File: config.mk
export PLATFORM = asap7
export DESIGN_NAME = slv_guard_rst_ctrl
export DESIGN_NICKNAME = d
export VERILOG_FILES = /design/src/rtl/slv_guard_pkg.sv /design/src/rtl/slv_guard_rst_ctrl.sv
export SDC_FILE = /design/constraint.sdc
export NUM_CORES = 1
export LEC_CHECK = 0
export ABC_AREA = 0
export BUFFER_PORTS_ARGS = -buffer_cell BUFx4_ASAP7_75t_R
export CAP_MARGIN = 20
export CORE_MARGIN = 1.2
export CORE_UTILIZATION = 62
export CORNER = TC
export CTS_BUF_LIST = BUFx16f_ASAP7_75t_R
export DETAILED_ROUTE_END_ITERATION = 10
export GPL_TIMING_DRIVEN = 0
export PLACE_DENSITY = 0.91
export SYNTH_ARGS = -nofsm -noshare
export SYNTH_HDL_FRONTEND = slang
export SYNTH_SLANG_ARGS = --single-unit
File: constraint.sdc
# times in ps, capacitances in fF
create_clock -name clk_i -period 720 [get_ports clk_i]
set_input_delay 216 -clock clk_i [delete_from_list [all_inputs] [get_ports clk_i]]
set_output_delay 216 -clock clk_i [all_outputs]
set_load 3 [all_outputs]
File: src/rtl/slv_guard_pkg.sv
// Shared types and parameter helpers for the subordinate-guard recovery sequencer.
`timescale 1ns/1ps
package slv_guard_pkg;

   typedef enum logic [2:0] {
      ST_IDLE     = 3'd0,
      ST_DRAIN    = 3'd1,
      ST_RESET    = 3'd2,
      ST_WAIT_ACK = 3'd3,
      ST_CLEAR    = 3'd4,
      ST_RECOVER  = 3'd5,
      ST_FAIL     = 3'd6
   } rst_ctrl_state_e;

   // A zero-retry configuration still needs a one-bit attempt register.
   function automatic int retry_width(input int maxRetries);
      return (maxRetries > 0) ? $clog2(maxRetries + 1) : 1;
   endfunction

   function automatic bit rst_ctrl_params_ok(input int cntWidth,
                                             input int drainCycles,
                                             input int holdCycles,
                                             input int ackTimeout,
                                             input int maxRetries);
      longint cntMax;
      cntMax = (longint'(1) << cntWidth) - 1;
      return (cntWidth >= 1) && (cntWidth <= 31) &&
             (drainCycles >= 1) && (longint'(drainCycles) <= cntMax) &&
             (holdCycles >= 1) && (longint'(holdCycles) <= cntMax + 1) &&
             (ackTimeout >= 1) && (longint'(ackTimeout) <= cntMax + 1) &&
             (maxRetries >= 0);
   endfunction

endpackage

File: src/rtl/slv_guard_rst_ctrl.sv
// Recovery sequencer: isolates the subordinate, drains, pulses its reset with bounded
// retries, then clears the guard's reset request and re-enables pass-through.
`timescale 1ns/1ps
module slv_guard_rst_ctrl
   import slv_guard_pkg::*;
#(
   parameter int CntWidth    = 16,
   parameter int DrainCycles = 256,
   parameter int HoldCycles  = 16,
   parameter int AckTimeout  = 1024,
   parameter int MaxRetries  = 3
) (
   input  logic                                clk_i,
   input  logic                                rst_i,
   input  logic                                ctrl_ena_i,
   input  logic                                rst_req_i,
   input  logic                                outstanding_i,
   input  logic                                sub_rst_stat_i,
   input  logic                                clear_fail_i,
   output logic                                guard_ena_o,
   output logic                                isolate_o,
   output logic                                sub_rst_o,
   output logic                                rst_clear_o,
   output logic                                fail_o,
   output logic [2:0]                          state_o,
   output logic [retry_width(MaxRetries)-1:0]  retry_cnt_o
);

   localparam int RetryW = retry_width(MaxRetries);
   localparam logic [CntWidth-1:0] DrainLast = CntWidth'(DrainCycles - 1);
   localparam logic [CntWidth-1:0] HoldLast  = CntWidth'(HoldCycles - 1);
   localparam logic [CntWidth-1:0] AckLast   = CntWidth'(AckTimeout - 1);
   localparam logic [RetryW-1:0]   RetryMax  = RetryW'(MaxRetries);
   localparam bit                  ParamsOk  = rst_ctrl_params_ok(CntWidth, DrainCycles,
                                                                  HoldCycles, AckTimeout,
                                                                  MaxRetries);

   rst_ctrl_state_e     r_state;
   rst_ctrl_state_e     w_nextState;
   logic [CntWidth-1:0] r_cnt;
   logic [RetryW-1:0]   r_retry;
   logic                w_retryInc;
   logic                w_retryClr;

   always_ff @(posedge clk_i) begin
      if (rst_i) begin
         r_state <= ST_IDLE;
         r_cnt   <= '0;
         r_retry <= '0;
      end else begin
         r_state <= w_nextState;
         // The counter restarts on every state change, including a retry back into RESET.
         if (w_nextState != r_state) begin
            r_cnt <= '0;
         end else if (r_cnt != '1) begin
            r_cnt <= r_cnt + CntWidth'(1);
         end
         if (w_retryClr) begin
            r_retry <= '0;
         end else if (w_retryInc) begin
            r_retry <= r_retry + RetryW'(1);
         end
      end
   end

   always_comb begin
      w_nextState = r_state;
      w_retryInc  = 1'b0;
      w_retryClr  = 1'b0;
      // Disabling guarding abandons any episode, but an unrecoverable subordinate stays flagged.
      if (!ctrl_ena_i && (r_state != ST_FAIL)) begin
         w_nextState = ST_IDLE;
         w_retryClr  = 1'b1;
      end else begin
         case (r_state)
            ST_IDLE: begin
               if (rst_req_i) begin
                  w_nextState = ST_DRAIN;
               end
            end
            ST_DRAIN: begin
               if (!outstanding_i || (r_cnt == DrainLast)) begin
                  w_nextState = ST_RESET;
               end
            end
            ST_RESET: begin
               if (r_cnt == HoldLast) begin
                  w_nextState = ST_WAIT_ACK;
               end
            end
            ST_WAIT_ACK: begin
               if (sub_rst_stat_i) begin
                  w_nextState = ST_CLEAR;
               end else if (r_cnt == AckLast) begin
                  if (r_retry < RetryMax) begin
                     w_nextState = ST_RESET;
                     w_retryInc  = 1'b1;
                  end else begin
                     w_nextState = ST_FAIL;
                  end
               end
            end
            ST_CLEAR: begin
               w_nextState = ST_RECOVER;
            end
            ST_RECOVER: begin
               // The guard needs a cycle to drop its request after the clear pulse.
               if (!rst_req_i) begin
                  w_nextState = ST_IDLE;
                  w_retryClr  = 1'b1;
               end
            end
            ST_FAIL: begin
               if (clear_fail_i) begin
                  w_nextState = ST_IDLE;
                  w_retryClr  = 1'b1;
               end
            end
            default: begin
               w_nextState = ST_IDLE;
               w_retryClr  = 1'b1;
            end
         endcase
      end
   end

   always_comb begin
      guard_ena_o = 1'b0;
      isolate_o   = 1'b0;
      sub_rst_o   = 1'b0;
      rst_clear_o = 1'b0;
      fail_o      = 1'b0;
      state_o     = r_state;
      retry_cnt_o = r_retry;
      case (r_state)
         // Pass-through follows the software enable directly, held off while in reset.
         ST_IDLE:     guard_ena_o = ctrl_ena_i & ~rst_i;
         ST_DRAIN:    isolate_o   = 1'b1;
         ST_RESET: begin
            isolate_o = 1'b1;
            sub_rst_o = 1'b1;
         end
         ST_WAIT_ACK: isolate_o   = 1'b1;
         ST_CLEAR: begin
            isolate_o   = 1'b1;
            rst_clear_o = 1'b1;
         end
         ST_RECOVER:  isolate_o   = 1'b1;
         ST_FAIL: begin
            isolate_o = 1'b1;
            fail_o    = 1'b1;
         end
         default: begin
            isolate_o = 1'b0;
         end
      endcase
   end

   assert property (@(posedge clk_i) ParamsOk);
   assert property (@(posedge clk_i) disable iff (rst_i) rst_clear_o |=> !rst_clear_o);
   assert property (@(posedge clk_i) sub_rst_o |-> (r_state == ST_RESET));
   assert property (@(posedge clk_i) sub_rst_o |-> isolate_o);

endmodule

==> results.json, run 1 <==
{
  "period_share_pct": 76.2,
  "tns_ps": 0,
  "synthTopCellsByArea": "DFFHQNx1 32%, OR3x1 5.5%, AND3x1 5.0%",
  "die_h_um": 7.94,
  "grt_overflow": 0,
  "setup_viol": 0,
  "rsz0062_at_grt": "false",
  "synth_top_area_cell": "DFFHQNx1",
  "rows": 19,
  "cts_buffers": 3,
  "rr_startpoint": "r_cnt[14]",
  "grt_pass1_wl_um": 558,
  "max-cap-violations": 0,
  "route.detailed.drc": 0,
  "syn_to_final_growth_pct": 19.7,
  "globalplace.congestion": 0.506,
  "tightest_slew_ps": 59.3,
  "worstPathArrival_ps": 333,
  "fin_util_pct": 81.6,
  "syn_area_um2": 19.1,
  "htree_levels": 1,
  "grt_pass1_vias": 1322,
  "grt_usage_pct": 6.96,
  "drive_gt1_share_pct": 42.6,
  "cp-end-kind": "output port",
  "total_power_uw": 86.9,
  "ys_seq_area_share_pct": 32.1,
  "fin_nets": 177,
  "wl_per_cell_um": 1.61,
  "cts_setup_buffers": 0,
  "drt.antenna.violating_nets": 0,
  "ctsResizeCount": 0,
  "synth_top_cell_area_share_pct": 32.1,
  "avgSynthCellArea_um2": 0.128,
  "diodes": 0,
  "start_kind": "primary input",
  "p_per_area_nw_per_um2": 3810,
  "status": "complete, no violations",
  "startpoint": "rst_i",
  "start_util_pct": 68.1,
  "via_count": 1385,
  "cp_max_fo": 6,
  "dp_slack_ps": 172,
  "finalMaxSlewViolations": 0,
  "p_leak_nw": 24.3,
  "fp.dieW_um": 7.94,
  "hp-class": "flip-flop to flip-flop",
  "critical_path_class": "primary input to output port",
  "skew_ps": 2.27,
  "synth_seq_cells": 21,
  "dp_hpwl_um": 244,
  "clk_path_buf_depth": 2,
  "num_io_pins": 17,
  "peakVddDrop_v": 0.00356,
  "clk_root_buffer_cell": "BUFx16f",
  "relSlewSlack_pct": 81.5,
  "routed_wl_um": 333,
  "synth_cell_types": 32,
  "layout_setup_ws_ps": 171,
  "io_buffers": 16,
  "cts_tree": "built",
  "coreArea_um2": 28.0,
  "first_pass_iters": 2,
  "finalHoldViolations": 0,
  "via_per_inst": 6.69,
  "grt_max_degree": 13,
  "yosys_warnings": 1,
  "clkTransAtPathRegs_ps": 11,
  "insertion_delay_ps": 37,
  "timing.final.crit_period_ps": 549,
  "hold_start": "r_cnt[12]",
  "die_area_um2": 63.1,
  "cts_sinks": 21,
  "max_freq_mhz": 1820,
  "cp.required_ps": 504,
  "drt-initial-drc-count": 19,
  "syn-num-nets": 156,
  "netlist_instances": 149,
  "postCtsHoldBufs": 0
}
[cells in the mapped netlist]
library cell  instances
BUFx4                 1
AND3x1               11
OR2x2                 5
OR4x1                 4
NOR2x1                9
AND5x2                1
DFFHQNx1             21
AND5x1                1
OAI21x1               3
BUFx6f                2
INVx2                 2
OA211x2               7
MAJx2                 1
AND4x2                2
BUFx3                 2
AND4x1                2
OR3x1                12
OA21x2                8
NAND2x1               8
AND2x2                3
AND2x4                6
AND3x4                1
AOI21x1               2
BUFx2                 2
INVx1                14
AO32x2                1
XNOR2x2               5
OR5x1                 4
OA31x2                1
XOR2x2                2
AO21x1                4
NAND3x1               2
[layout by cell type (no fill, tap or decap), types with 4 or more instances in the layout]
master,synthesis,final
NAND2x1,8,8
OR4x1,4,4
OA21x2,8,8
XNOR2x2,5,5
AND2x4,6,6
AO21x1,4,4
OR3x1,12,12
BUFx4,1,17
OA211x2,7,7
OR2x2,5,5
NOR2x1,9,9
AND3x1,11,11
DFFHQNx1,21,21
OR5x1,4,4
INVx1,14,14
[cells by family after synthesis]
| kind of cell | after synthesis | synth area share, % |
|---|---|---|
| flops | 21 | 32.1 |
| simple gates | 71 | 38.4 |
| compound gates | 26 | 15.3 |
| fa+ha+maj | 1 | 0.689 |
| buf+inv | 23 | 7.57 |
| xor+xnor | 7 | 5.89 |
[critical path, cell delays in order]
cell,delay (ps)
BUFx4,22
INVx1,22
AND5x1,45
BUFx4,28
[routing by layer]
layer  global-route usage, %  routed length, um  vias to the layer above
M5                      2.66                 14                        0
M2                      14.4                121                      726
M3                      14.8                172                       83
M6                         0                  0                        0
M7                         0                  0                        -
M4                      1.84                 24                       16
M1                         -                  -                      560
[per-stage QoR]
| stage | instances | area (um2) | hold slack [ps] |
|---|---|---|---|
| after floorplan | 149 | 19.1 | 68.2 |
| final | 207 | 22.8 | 73.4 |
| after CTS | 207 | 22.8 | 73.3 |
| after detailed placement | 203 | 21.8 | 72.7 |
| after global routing | 207 | 22.8 | 78.2 |
| after global placement | 203 | 21.8 | 71.0 |
[sequential cells by signal, indices dropped and copies added (netlist names)]
| signal | flops |
|---|---|
| r_cnt | 16 |
| state_o | 3 |
| retry_cnt_o | 2 |
[power by group]
group	internal, mW	switching (mW)
Sequential	0.0356	0.000423
Combinational	0.00443	0.00388
Clock	0.0292	0.0133
Total	0.0693	0.0176
[area by class of cell]
class	instances	area [um2]
Multi-Input combinational cell	105	11.5
Sequential cell	21	6.12
Fill cell	133	5.16
Timing Repair Buffer	16	1.63
Tap cell	38	1.11
Clock buffer	3	0.962
Inverter	16	0.729
Buffer	7	0.714
Clock inverter	1	0.0583
[path summary, 6_finish.rpt]
kind,endpoint,slack [ps],cells past startpoint
hold reg to reg,r_cnt[12],73,2
setup reg to reg,r_cnt[14],357,8
hold / removal,r_cnt[12],73,2
setup / recovery,guard_ena_o,171,4
Power figures use the tool's default switching activity.
==> run 2, diff against run 1 <==
- CORE_UTILIZATION: 62 -> 58
- PLACE_DENSITY: 0.91 -> 0.87
- clock period: 720 -> 526 ps (I/O delays scaled with it)
==> run 2 against run 1 <==
Against the previous run:
- power rose by 37%
- critical path depth unchanged
- via count is essentially flat
- critical path type unchanged
==> results.json, run 2 (synthesis results as in run 1) <==
{
  "num_io_pins": 17,
  "insertion_delay_ps": 37,
  "first_pass_iters": 3,
  "critical_path_class": "primary input to output port",
  "period_share_pct": 82.2,
  "tns_ps": 0,
  "path_cells": "BUFx4, INVx1, AND5x1, BUFx4",
  "drt.antenna.violating_nets": 0,
  "io_buffers": 16,
  "max-cap-violations": 0,
  "clk_root_buffer_cell": "BUFx16f",
  "grt_pass1_wl_um": 569,
  "rsz0062_at_grt": "false",
  "cp_slowest_cell": "AND5x1",
  "globalplace.congestion": 0.454,
  "cp-end-kind": "output port",
  "routed_wl_um": 339,
  "fin_nets": 177,
  "start_util_pct": 62.2,
  "timing.final.crit_period_ps": 432,
  "top_register": "r_cnt",
  "multi_input_area_um2": 11.5,
  "clkTransAtPathRegs_ps": 10,
  "fp.dieW_um": 8.13,
  "cts_buffers": 3,
  "via_count": 1386,
  "route.detailed.drc": 0,
  "grt_pass1_vias": 1303,
  "coreArea_um2": 30.6,
  "drt-initial-drc-count": 27,
  "p_leak_nw": 24.3,
  "ctsResizeCount": 0,
  "crit_buf_inv": 3,
  "slowest_delay_ps": 45,
  "htree_levels": 1,
  "peakVddDrop_v": 0.00333,
  "cts_setup_buffers": 0,
  "cts_sinks": 21,
  "status": "complete, no violations",
  "start_kind": "primary input",
  "grt_overflow": 0,
  "regArea_um2": 6.12,
  "largest_reg_flops": 16,
  "rows": 20,
  "layout_common_cells": "21 x DFFHQNx1, 17 x BUFx4, 14 x INVx1",
  "place_area_um2": 21.9,
  "grt_usage_pct": 6.47,
  "drive_gt1_share_pct": 42.6,
  "hp-class": "flip-flop to flip-flop",
  "crit_top_cell": "BUFx4",
  "dp_hpwl_um": 250,
  "via_per_inst": 6.63,
  "wl_per_cell_um": 1.62,
  "worstPathArrival_ps": 274,
  "final_common_cell": "DFFHQNx1",
  "rrSetupSlack_ps": 160,
  "crit_family": "buffers and inverters",
  "diodes": 0,
  "cts_tree": "built",
  "p_per_area_nw_per_um2": 5190,
  "relSlewSlack_pct": 82.3,
  "die_area_um2": 66.1,
  "syn_to_final_growth_pct": 20.0,
  "cp.required_ps": 368,
  "clk_path_buf_depth": 2,
  "fin_area_um2": 22.9,
  "n_fill_cell": 155,
  "skew_ps": 2.29,
  "max_freq_mhz": 2310,
  "tightest_slew_ps": 56.5,
  "cp_max_fo": 6,
  "die_h_um": 8.13,
  "finalHoldViolations": 0,
  "grt_max_degree": 13,
  "postCtsHoldBufs": 0,
  "finalMaxSlewViolations": 0,
  "total_power_uw": 119,
  "setup_viol": 0
}
run 2: worst min-delay path: stages, from the launching register on:
cell,delay (ps)
DFFHQNx1,59
OAI21x1,11
AND3x1,16
run 2: stage by stage:
| stage | instances | setup WS (ps) | hold slack [ps] | utilization [%] |
|---|---|---|---|---|
| finish | 209 | 93.8 | 74.3 | 74.7 |
| global route | 209 | 91.4 | 76.4 | 74.7 |
| CTS | 209 | 94.3 | 73.5 | 74.7 |
| detailed placement | 205 | 83.1 | 72.3 | 71.4 |
| global placement | 205 | 85.0 | 70.9 | 71.4 |
| floorplan | 149 | 122 | 68.2 | - |
run 2: report_power, final:
group	total (mW)	switching, mW	internal, mW
Combinational	0.0114	0.00531	0.00607
Sequential	0.0494	0.000592	0.0488
Clock	0.0579	0.0180	0.0400
run 2: metal layers:
layer | wire length, um | up-vias | GRT usage, %
M7 | 0 | - | 0
M6 | 0 | 0 | 0
M5 | 9 | 0 | 2.27
M4 | 21 | 11 | 1.91
M3 | 181 | 63 | 14.1
M2 | 127 | 752 | 13.0
M1 | - | 560 | -
run 2: path summary, 6_finish.rpt:
kind	end	cells past startpoint	from
worst max-delay path	guard_ena_o	4	rst_i
worst min-delay path	r_cnt[6]	2	r_cnt[6]
worst max register to register	r_cnt[14]	8	r_cnt[14]
worst min register to register	r_cnt[6]	2	r_cnt[6]
run 2: area by class of cell:
type	count	share of cell area (%)
sequential	21	26.8
timing repair buffer	16	7.14
clock buffer	3	4.21
tap	40	5.10
clock inverter	1	0.255
buffer	7	3.12
inverter	16	3.19
multi-input combinational	105	50.2
==> run 3, diff against run 2 <==
- ABC_AREA: 0 -> 1
- CORE_UTILIZATION: 58 -> 54
- PLACE_DENSITY: 0.87 -> 0.84
- clock period: 526 -> 380 ps (I/O delays scaled with it)
==> run 3 against run 2 <==
Against the previous run:
- global-route usage shrank 0.82 points
- register-to-register slack lost 130 ps
- clock power grew 39%
- die area grew 26%
- sequential cell count is the same
- combinational power grew 91%
- critical path type is now flip-flop to flip-flop
- critical endpoint is now r_cnt[6]
==> results.json, run 3 <==
{
  "num_io_pins": 17,
  "rows": 24,
  "yosys_warnings": 1,
  "insertion_delay_ps": 37,
  "die_h_um": 9.14,
  "synth.most_common_cell": "NOR2x1",
  "max_freq_mhz": 2860,
  "layout.cells.non_filler": 255,
  "fp.dieW_um": 9.14,
  "avgSynthCellArea_um2": 0.131,
  "path_cells": "NOR2x2, NAND2x2, NOR2x2, AOI21x1, NOR2x1, OAI21x1, AND2x4, NOR2x2, NAND2x2, BUFx12f, NOR3x2",
  "p_per_area_nw_per_um2": 5990,
  "fin_nets": 215,
  "crit_cells": 11,
  "timing.final.crit_period_ps": 350,
  "io_buffers": 16,
  "final_common_cell": "NOR2x1",
  "grt_pass1_vias": 1435,
  "cts_buffers": 3,
  "finalMaxSlewViolations": 0,
  "dp_hpwl_um": 289,
  "cts_tree": "built",
  "rsz0062_at_grt": "false",
  "synth_top_area_cell": "DFFHQNx1",
  "p_sw_uw": 39.3,
  "first_pass_iters": 4,
  "crit_top_cell": "NOR2x2",
  "diodes": 0,
  "multi_input_area_um2": 16.3,
  "grt_usage_pct": 5.65,
  "cp-end-kind": "flip-flop",
  "via_count": 1469,
  "synth_seq_cells": 21,
  "netlist_instances": 187,
  "via_per_inst": 5.76,
  "clk_root_buffer_cell": "BUFx16f",
  "n_fill_cell": 221,
  "drt.antenna.violating_nets": 0,
  "cp_slowest_cell": "DFFHQNx1",
  "peakVddDrop_v": 0.00230,
  "tightest_slew_ps": 81.4,
  "die_area_um2": 83.6,
  "relSlewSlack_pct": 74.6,
  "htree_levels": 1,
  "critical_path_class": "flip-flop to flip-flop",
  "regArea_um2": 6.12,
  "synth_cell_types": 30,
  "setup_viol": 0,
  "crit_family": "simple AND/OR/NAND/NOR gates",
  "worstPathArrival_ps": 380,
  "syn_area_um2": 24.6,
  "comb_power_share_pct": 12.7,
  "drive_gt1_share_pct": 35.3,
  "postCtsHoldBufs": 0,
  "crit_buf_inv": 1,
  "cts_sinks": 21,
  "start_util_pct": 56.6,
  "clkTransAtPathRegs_ps": 11,
  "wl_per_cell_um": 1.40,
  "grt_max_degree": 12,
  "syn-num-nets": 194,
  "coreArea_um2": 43.4,
  "max-cap-violations": 0,
  "routed_wl_um": 357,
  "route.detailed.drc": 0,
  "layout_setup_ws_ps": 30.2,
  "cp_max_fo": 10,
  "synth_top_cell_area_share_pct": 24.9,
  "period_share_pct": 92.1,
  "ctsResizeCount": 0,
  "slowest_delay_ps": 67,
  "top_register": "r_cnt",
  "clk_path_buf_depth": 2,
  "status": "complete, no violations",
  "ys_top_cells_by_count": "32 x NOR2x1, 24 x INVx1, 21 x DFFHQNx1",
  "skew_ps": 1.82,
  "drt-initial-drc-count": 31,
  "min_path_cells": 2,
  "pwr-share-seq_pct": 40.3,
  "layout_common_cells": "32 x NOR2x1, 25 x INVx1, 21 x DFFHQNx1",
  "fin_area_um2": 28.6,
  "p_int_uw": 132,
  "globalplace.congestion": 0.524,
  "ff2ff_path_depth": 11,
  "synthFlopType": "DFFHQNx1",
  "tns_ps": 0,
  "ys_seq_area_share_pct": 24.9,
  "synthTopCellsByArea": "DFFHQNx1 25%, NOR3x2 12%, NOR2x1 11%",
  "start_kind": "flip-flop",
  "fin_util_pct": 65.9,
  "largest_reg_flops": 16,
  "hp-class": "flip-flop to flip-flop",
  "syn_to_final_growth_pct": 16.4,
  "finalHoldViolations": 0,
  "placedCellCount": 251,
  "swShare_pct": 22.9,
  "dp_slack_ps": 20.6,
  "pwr-share-clk_pct": 47.0,
  "place_area_um2": 27.6,
  "synthArstFlopShare_pct": 0,
  "grt_pass1_wl_um": 629,
  "grt_overflow": 0,
  "p_leak_nw": 27.7,
  "cts_setup_buffers": 0,
  "cp.required_ps": 410
}
## run 3: logic make-up (layout without fill, tap and decap cells)
family                    after synthesis  after routing  synth area share (%)
xor gates and xnor gates               12             12                  7.83
AOI/OAI and AO/OA                      24             24                  10.6
and+or+nand+nor                        98             98                  47.9
DFF                                    21             21                  24.9
buffers and inverters                  32             52                  8.78
## run 3: worst paths after layout
path / start / to / slack (ps)
max: r_cnt[0] / r_cnt[6] / 30
min: retry_cnt_o[1] / retry_cnt_o[1] / 73
max reg2reg: r_cnt[0] / r_cnt[6] / 30
min reg2reg: retry_cnt_o[1] / retry_cnt_o[1] / 73
## run 3: stage by stage
step	hold slack, ps	total power [mW]
4_1_cts	73.9	0.172
3_3_place_gp	72.6	0.0921
5_1_grt	78.3	0.175
3_5_place_dp	73.7	0.0925
2_1_floorplan	76.9	0.0881
6_report	73.5	0.171
## run 3: final cells by class
cell class,instances,area share (%)
sequential,21,21.4
multi-input combinational,134,56.9
inverter,27,4.64
clock inverter,1,0.153
tap,48,4.89
clock buffer,3,3.36
buffer,5,2.91
timing repair buffer,16,5.71
## run 3: layer usage
| metal | wire, um | vias up | GRT usage (%) |
|---|---|---|---|
| M5 | 5 | 0 | 1.34 |
| M2 | 142 | 799 | 11.2 |
| M1 | - | 622 | - |
| M3 | 195 | 41 | 12.7 |
| M7 | 0 | - | 0 |
| M4 | 14 | 7 | 1.71 |
| M6 | 0 | 0 | 0 |
## run 3: worst register-to-register path: cells and delay by family, from the launching register on
family / cells / stage delay (ps)
AND/OR/NAND/NOR: 8 / 189
buffers and inverters: 1 / 40
flip-flops: 1 / 67
AO/OA/AOI/OAI: 2 / 48
## run 3: power groups by stage
stage               logic, mW  registers, mW  clock network (mW)
floorplan              0.0176         0.0705                   0
global placement       0.0216         0.0705                   0
detailed placement     0.0219         0.0706                   0
CTS                    0.0220         0.0691              0.0807
global route           0.0227         0.0691              0.0831
finish                 0.0218         0.0691              0.0806
